===== src/rtl/mem_ctrl_pkg.sv =====
// Shared types and constants for the memory-access stage SRAM controller.
package mem_ctrl_pkg;

    typedef enum logic [2:0] {
        IDLE  = 3'd0,
        RD_LO = 3'd1,
        RD_HI = 3'd2,
        WR_LO = 3'd3,
        WR_HI = 3'd4,
        DONE  = 3'd5
    } state_t;

    localparam int SRAM_ADDR_W_DEF = 18;
    localparam int WAIT_CYCLES_DEF = 2;

    // Halfword select appended as the SRAM address LSB.
    localparam logic HALF_LO = 1'b0;
    localparam logic HALF_HI = 1'b1;

endpackage


===== src/rtl/mem_access_ctrl.sv =====
// Sequences 32-bit loads/stores as two 16-bit accesses to an asynchronous
// SRAM, freezing the pipeline (ready = 0) while an access is in flight.
module mem_access_ctrl
    import mem_ctrl_pkg::*;
#(
    parameter int WAIT_CYCLES = WAIT_CYCLES_DEF,
    parameter int SRAM_ADDR_W = SRAM_ADDR_W_DEF
) (
    input  logic                   clk,
    input  logic                   rst,
    input  logic                   mem_r_en,
    input  logic                   mem_w_en,
    input  logic [31:0]            addr,
    input  logic [31:0]            wdata,
    output logic                   ready,
    output logic [31:0]            read_data,
    output logic [SRAM_ADDR_W-1:0] sram_addr,
    output logic                   sram_we_n,
    output logic [15:0]            sram_dq_out,
    output logic                   sram_dq_oe,
    input  logic [15:0]            sram_dq_in
);

    localparam logic [3:0] CNT_LAST = 4'(WAIT_CYCLES - 1);

    state_t      state;
    state_t      state_nxt;
    logic [3:0]  cnt;
    logic [3:0]  cnt_nxt;
    logic        last;
    logic [16:0] word_q;
    logic [31:0] wdata_q;
    logic        unused_addr_bits;

    // Only addr[18:2] selects the word; the rest is deliberately ignored.
    assign unused_addr_bits = ^{addr[31:19], addr[1:0]};

    // Final cycle of a half-access phase.
    assign last = (cnt == CNT_LAST);

    // State and wait-counter registers; reset abandons any access at once.
    always_ff @(posedge clk or negedge rst) begin
        if (!rst) begin
            state <= IDLE;
            cnt   <= 4'd0;
        end else begin
            state <= state_nxt;
            cnt   <= cnt_nxt;
        end
    end

    // Latch the request operands on acceptance so later input changes are ignored.
    always_ff @(posedge clk) begin
        if (state == IDLE && (mem_r_en || mem_w_en)) begin
            word_q  <= addr[18:2];
            wdata_q <= wdata;
        end
    end

    // Assemble the load word from the two SRAM halves; held between loads.
    always_ff @(posedge clk or negedge rst) begin
        if (!rst) begin
            read_data <= 32'd0;
        end else if (last) begin
            if (state == RD_LO) begin
                read_data[15:0] <= sram_dq_in;
            end else if (state == RD_HI) begin
                read_data[31:16] <= sram_dq_in;
            end
        end
    end

    // Next-state, counter and ready decode.
    always_comb begin
        state_nxt = state;
        cnt_nxt   = cnt;
        ready     = 1'b0;
        case (state)
            IDLE: begin
                cnt_nxt = 4'd0;
                if (mem_w_en) begin
                    state_nxt = WR_LO;
                end else if (mem_r_en) begin
                    state_nxt = RD_LO;
                end else begin
                    ready = 1'b1;
                end
            end
            RD_LO, RD_HI, WR_LO, WR_HI: begin
                if (last) begin
                    cnt_nxt = 4'd0;
                    case (state)
                        RD_LO:   state_nxt = RD_HI;
                        WR_LO:   state_nxt = WR_HI;
                        default: state_nxt = DONE;
                    endcase
                end else begin
                    cnt_nxt = cnt + 4'd1;
                end
            end
            DONE: begin
                // A request still visible here belongs to the access just completed.
                ready     = 1'b1;
                state_nxt = IDLE;
                cnt_nxt   = 4'd0;
            end
            default: begin
                state_nxt = IDLE;
                cnt_nxt   = 4'd0;
            end
        endcase
    end

    // SRAM pins decoded from registers only; strobe rises on each phase's last cycle.
    always_comb begin
        sram_addr   = '0;
        sram_we_n   = 1'b1;
        sram_dq_out = 16'd0;
        sram_dq_oe  = 1'b0;
        case (state)
            RD_LO: sram_addr = SRAM_ADDR_W'({word_q, HALF_LO});
            RD_HI: sram_addr = SRAM_ADDR_W'({word_q, HALF_HI});
            WR_LO: begin
                sram_addr   = SRAM_ADDR_W'({word_q, HALF_LO});
                sram_we_n   = (cnt >= CNT_LAST);
                sram_dq_out = wdata_q[15:0];
                sram_dq_oe  = 1'b1;
            end
            WR_HI: begin
                sram_addr   = SRAM_ADDR_W'({word_q, HALF_HI});
                sram_we_n   = (cnt >= CNT_LAST);
                sram_dq_out = wdata_q[31:16];
                sram_dq_oe  = 1'b1;
            end
            default: begin
                sram_addr   = '0;
                sram_we_n   = 1'b1;
                sram_dq_out = 16'd0;
                sram_dq_oe  = 1'b0;
            end
        endcase
    end

endmodule


===== config.mk =====
export PLATFORM = ihp-sg13g2
export DESIGN_NAME = mem_access_ctrl
export DESIGN_NICKNAME = d
export VERILOG_FILES = /design/src/rtl/mem_ctrl_pkg.sv /design/src/rtl/mem_access_ctrl.sv
export SDC_FILE = /design/constraint.sdc
export NUM_CORES = 1
export LEC_CHECK = 0
export BUFFER_PORTS_ARGS = -buffer_cell sg13g2_buf_4
export CAP_MARGIN = 20
export CORE_MARGIN = 20
export CORE_UTILIZATION = 24
export CTS_CLUSTER_SIZE = 5
export DETAILED_ROUTE_END_ITERATION = 7
export SYNTH_ARGS = -nofsm -noshare
export SYNTH_HDL_FRONTEND = slang
export SYNTH_SLANG_ARGS = --single-unit

===== constraint.sdc =====
create_clock -name clk -period 2.5 [get_ports clk]
set_input_delay 0.25 -clock clk [delete_from_list [all_inputs] [get_ports clk]]
set_output_delay 0.25 -clock clk [all_outputs]
set_load 0.05 [all_outputs]

==> results of run 1 <==
cell families (layout without fill, tap and decap cells):
logic type / Yosys count / count (layout) / share of synthesized area, %
other cells: 1 / 49 / 0.107
compound gates: 21 / 21 / 3.27
simple gates: 46 / 46 / 6.08
buf+inv: 36 / 204 / 4.45
xor+xnor: 4 / 4 / 0.853
flops: 88 / 88 / 63.4
mux: 82 / 82 / 21.9
stage by stage:
| step | hold slack (ns) | setup WS [ns] | cells |
|---|---|---|---|
| 4_1_cts | 0.120 | 0.629 | 494 |
| 5_1_grt | 0.0837 | 0.456 | 494 |
| 3_3_place_gp | 0.290 | 0.910 | 469 |
| 3_5_place_dp | 0.309 | 0.893 | 469 |
| 2_1_floorplan | 0.276 | 1.04 | 326 |
| 6_report | 0.137 | 0.641 | 494 |
registers in the layout (all words and copies together) (netlist names):
register,cells
wdata_q,32
state,3
cnt,4
read_data,32
word_q,17
cell usage after synthesis:
master    count  share of area [%]
tiehi         1               0.11
nand4_1       1               0.16
dfrbpq_1     88                 63
nand3_1       2               0.27
nor2b_1       2               0.27
a22oi_1      16                2.6
buf_4         1               0.21
and2_1       23                3.1
inv_1        18                1.4
a21oi_1       2               0.27
buf_1         4               0.43
nand2b_1      2               0.27
and3_1        1               0.19
nand3b_1      1               0.19
nor4_1        1               0.16
buf_2        10                1.3
nand2_1       4               0.43
buf_8         3                1.0
o21ai_1       2               0.27
nor2_1        6               0.64
xnor2_1       4               0.85
nor2b_2       1               0.19
a21o_1        1               0.19
mux2_1       82                 22
or2_1         1               0.13
nor3_1        1               0.13
path summary, 6_finish.rpt:
kind                           startpoint               to  slack, ns  depth (start not counted)
min in group asynchronous             rst     read_data[9]       0.17                          1
max in group asynchronous             rst    read_data[17]       1.82                          3
max                              state[0]  sram_dq_out[15]       0.64                          7
min reg2reg                     word_q[8]        word_q[8]       0.31                          1
min                        sram_dq_in[11]    read_data[11]       0.14                          2
max reg2reg                        cnt[0]     read_data[8]       0.91                          6
report_power, final:
group / total (mW) / switching [mW] / internal, mW
Sequential: 3.11 / 0.248 / 2.86
Clock: 1.41 / 0.446 / 0.967
Combinational: 2.84 / 1.57 / 1.27
worst max-delay path: stages, from the launching register on:
cell      delay, ns
dfrbpq_1       0.25
nor2b_1        0.18
and2_1         0.22
buf_1          0.15
buf_1          0.21
a22oi_1        0.11
inv_1          0.05
buf_4          0.12
placed cells by master, fill, tap and decap left out:
cell type  count
buf_4        137
dfrbpq_1      88
mux2_1        82
tiehi         49
inv_1         26
and2_1        23
buf_1         23
a22oi_1       16
buf_16        16
nor2_1         6
xnor2_1        4
nand2_1        4
nand2b_1       2
o21ai_1        2
nor2b_1        2
nand3_1        2
a21oi_1        2
nor2b_2        1
or2_1          1
nor4_1         1
nand3b_1       1
nor3_1         1
nand4_1        1
and3_1         1
a21o_1         1
buf_8          1
buf_2          1
layout make-up:
type,instances,area share [%]
clock buffers,17,7.57
clock inverters,8,0.440
inverters,18,0.989
multi-input cells,153,22.0
flip-flops and latches,88,43.5
tie cells,49,3.59
repair buffers,161,21.9
routing by layer:
layer,GRT usage (%),vias to the layer above,share of wire [%]
Metal5,0,-,0
Metal4,0,0,0.21
Metal3,8.25,10,49
Metal2,10.7,1099,51
Metal1,-,1400,-
==> impl_metrics.csv, run 1 <==
group,metric,value,unit
routing,vias,2509,
grt,track_usage,4.69,%
cells_and_area,drive_gt1_share,31.6,%
floorplanning,coreArea,27300,um^2
pwr,totalPowerFinal,7.36,mW
cells_and_area,register_area,4310,um^2
floorplanning,fp.dieH,208,um
cts,worstSkewPairLatency,0.31,ns
sta,max_freq,0.538,GHz
grt,grt_pass1_wl,22000,um
routing,antenna_left,0,
outcome,outcome,"finished, violations left",
yosys,synth_cells,278,
sta,slew_headroom,82.2,%
floorplanning,start_util,24.9,%
sta,drv_fanout,1,
floorplanning,fp.dieW,208,um
cts,h-tree-depth,4,
sta,finClkSkew,0.0129,ns
grt,grt_max_degree,17,
cts,cts_setup_buffers,0,
pwr,ir_drop,9.41,mV
cts,cts.sinks,88,
routing,metal4_length,31,um
critical_path,critical_path_required,2.25,ns
grt,antenna_found_initial,0,
routing,metal3_length,7130,um
cells_and_area,fill_cells,1702,
yosys,seq_area_frac_synth,63.4,%
routing,first_pass_iters,4,
cts,post_cts_resized,0,
critical_path,arrival,1.61,ns
cells_and_area,area_delta_synth_final,45.6,%
cts,hold_buffers,0,
cts,numCtsBuffers,17,
grt,grt_pass1_vias,2993,
sta,period_minus_slack,1.86,ns
routing,vias_per_cell,5.08,
yosys,ys_types,26,
sta,period_share,74.4,%
yosys,netlist_area,6800,um^2
cells_and_area,final_util,36.3,%
cells_and_area,stdcell_area,9900,um^2
sta,rsz0062_at_grt,"false",
yosys,synth.avg_cell_area,24.5,um^2
sta,hold_viol_final,0,
grt,grt_overflow,0,
routing,avgRoutedWirePerCell,29.7,um
pwr,p_leak,1170,nW
yosys,synth_seq_cells,88,
critical_path,cp_max_fo,8,
floorplanning,taps,0,
placement,gp_congestion,0.569,
cts,clk_path_buf_depth,2,
floorplanning,pin_count,153,
sta,finalSetupViolCount,0,
floorplanning,num_rows,43,
cells_and_area,multi_input_area,2180,um^2
cells_and_area,final_nets,572,
cts,path_clk_slew,0.03,ns
run,maxCapViolations,0,
cts,clock_tree.root_cell,"buf_8",
yosys,ys_warn_count,1,
floorplanning,dieArea,43400,um^2
routing,drtIter0Drc,78,
sta,setup_tns,0,ns
outcome,violations,"fanout limit",
critical_path,cp-end-kind,"output port",
critical_path,critPathKind,"reg -> out",
critical_path,start_kind,"flop",
routing,drc,0,
sta,drv_slew,0,
cells_and_area,diodes,0,
cts,cts_tree,"built",
placement,dpl-instance-area,9110,um^2
routing,routed_wl,14700,um
placement,io_buffers,137,
hold_path,hp-class,"in -> reg",
routing,wl_metal2,7520,um
pwr,power_density,743,nW/um^2
sta,tightest_slew,0.447,ns
placement,hpwl,12100,um
(Power assumes the default switching activity.)
==> inputs of run 2 (changes only) <==
Clock period 2.5 ns to 1.6 ns, I/O delays scaled along.
==> run 2 against run 1 <==
The flow still finishes with violations (fanout limit). Sequential share of layout area fell by 0.40 points. Clock power is 57% higher. Clock skew down 0.0099 ns. Combinational power increased by 61%. Sequential power increased by 57%. Flip-flop and latch count is the same. Critical endpoint unchanged. Largest power group unchanged.
==> impl_metrics.csv, run 2 (synthesis gave the netlist of run 1 again) <==
group,metric,value,unit
outcome,outcome,"finished, violations left",
outcome,violations,"fanout limit",
cts,worstSkewPairLatency,0.30,ns
sta,slew_headroom,89.9,%
routing,antenna_left,0,
routing,avgRoutedWirePerCell,31.1,um
critical_path,cp-end-kind,"output port",
pwr,power_density,1170,nW/um^2
cts,cts_tree,"built",
run,maxCapViolations,0,
grt,track_usage,4.94,%
grt,grt_overflow,0,
critical_path,start_kind,"flop",
sta,period_minus_slack,1.48,ns
critical_path,cp_max_fo,8,
routing,vias_per_cell,5.10,
placement,io_buffers,137,
hold_path,hp-class,"in -> reg",
critical_path,critical_path_required,1.44,ns
grt,grt_pass1_vias,3013,
hold_path,min_to,"state[1]",
sta,hold_viol_final,0,
sta,finClkSkew,0.00297,ns
cells_and_area,final_common_cell,"buf_4",
cells_and_area,area_delta_synth_final,47.0,%
cells_and_area,diodes,0,
floorplanning,start_util,24.9,%
routing,drc,0,
routing,vias,2544,
floorplanning,dieArea,43400,um^2
floorplanning,fp.dieH,208,um
sta,tightest_slew,0.252,ns
sta,drv_fanout,1,
floorplanning,pin_count,153,
floorplanning,fp.dieW,208,um
grt,grt_pass1_wl,22800,um
critical_path,r2r_end,"read_data[8]",
routing,routed_wl,15500,um
placement,hpwl,12700,um
critical_path,critPathKind,"reg -> out",
placement,place_ws,0.239,ns
critical_path,r2r_cells,5,
cts,path_clk_slew,0.03,ns
grt,antenna_found_initial,0,
floorplanning,coreArea,27300,um^2
critical_path,arrival,1.32,ns
critical_path,reg2reg_slack,0.29,ns
sta,rsz0062_at_grt,"false",
cells_and_area,drive_gt1_share,34.3,%
sta,setup_tns,0,ns
cts,clock_tree.root_cell,"buf_8",
sta,finalSetupViolCount,0,
placement,gp_congestion,0.574,
hold_path,holdPathStages,3,
grt,grt_max_degree,17,
sta,period_share,92.2,%
pwr,p_leak,1170,nW
critical_path,r2r_start,"cnt[0]",
cells_and_area,layout_common_cells,"137 x buf_4, 87 x dfrbpq_1, 82 x mux2_1, 49 x tiehi, 26 x inv_1",
cts,h-tree-depth,4,
pwr,ir_drop,8.32,mV
routing,drtIter0Drc,77,
placement,dpl-instance-area,9170,um^2
floorplanning,taps,0,
cells_and_area,stdcell_area,10000,um^2
sta,max_freq,0.678,GHz
cts,cts.sinks,88,
pwr,totalPowerFinal,11.7,mW
hold_path,min_from,"mem_w_en",
sta,setup_ws,0.125,ns
floorplanning,num_rows,43,
sta,drv_slew,0,
cells_and_area,final_nets,577,
cts,clk_path_buf_depth,2,
routing,first_pass_iters,4,
cells_and_area,top_regs,"read_data (32), wdata_q (32), word_q (17)",
cts,numCtsBuffers,17,
cells_and_area,fill_cells,1698,
-- run 2: cell types whose count changed in the layout (fill, tap and decap cells not counted), moves of 2 or more --
cell / delta
buf_2: +8
buf_1: -5
and2_1: -2
and2_2: +2
buf_8: +2
-- run 2: repair_timing --
item / in CTS / in global routing
pin swaps: 1 / 0
endpoints found under the setup margin: 30 / 25
hold buffers: 0 / 0
resized for setup: 2 / 3
setup buffers: 1 / 0
cloned: 0 / 0
-- run 2: layout make-up --
cell class / count / area (um^2) / area share [%]
Sequential cell: 88 / 4310 / 43.1
Clock inverter: 8 / 43.5 / 0.435
Clock buffer: 17 / 749 / 7.49
Timing Repair Buffer: 166 / 2250 / 22.5
Tie cell: 49 / 356 / 3.56
Inverter: 18 / 98.0 / 0.980
Multi-Input combinational cell: 153 / 2190 / 21.9
-- run 2: worst max path at each step --
stage	startpoint	endpoint	cells past startpoint
2_1_floorplan	state[0]	sram_we_n	5
3_3_place_gp	state[0]	sram_addr[17]	5
3_5_place_dp	state[0]	sram_addr[1]	5
4_1_cts	state[0]	sram_dq_out[13]	6
5_1_grt	state[0]	sram_dq_out[5]	6
6_report	state[0]	sram_dq_out[15]	6
-- run 2: per-layer routing --
metal / routed length (um) / track usage, % / share of wire [%]
Metal3: 7320 / 8.40 / 47
Metal2: 8090 / 11.7 / 52
Metal4: 101 / 0 / 0.65
Metal5: 0 / 0 / 0
-- run 2: metrics by stage --
step / util [%] / hold slack (ns) / instances
floorplan: - / 0.257 / 326
global placement: 33.6 / 0.289 / 473
detailed placement: 33.6 / 0.306 / 473
CTS: 36.6 / 0.0316 / 499
global route: 36.6 / 0.0216 / 499
finish: 36.6 / 0.0497 / 499
-- run 2: power breakdown --
group	internal, mW	switching (mW)
logic	2.08	2.49
clock network	1.51	0.710
registers	4.47	0.410
total	8.06	3.61
-- run 2: worst max-delay path, stage by stage (launching register included) --
cell and delay, ns:
dfrbpq_2 0.23, nor2b_2 0.16, and2_2 0.19, buf_2 0.16, a22oi_1 0.09, inv_1 0.05, buf_4 0.12
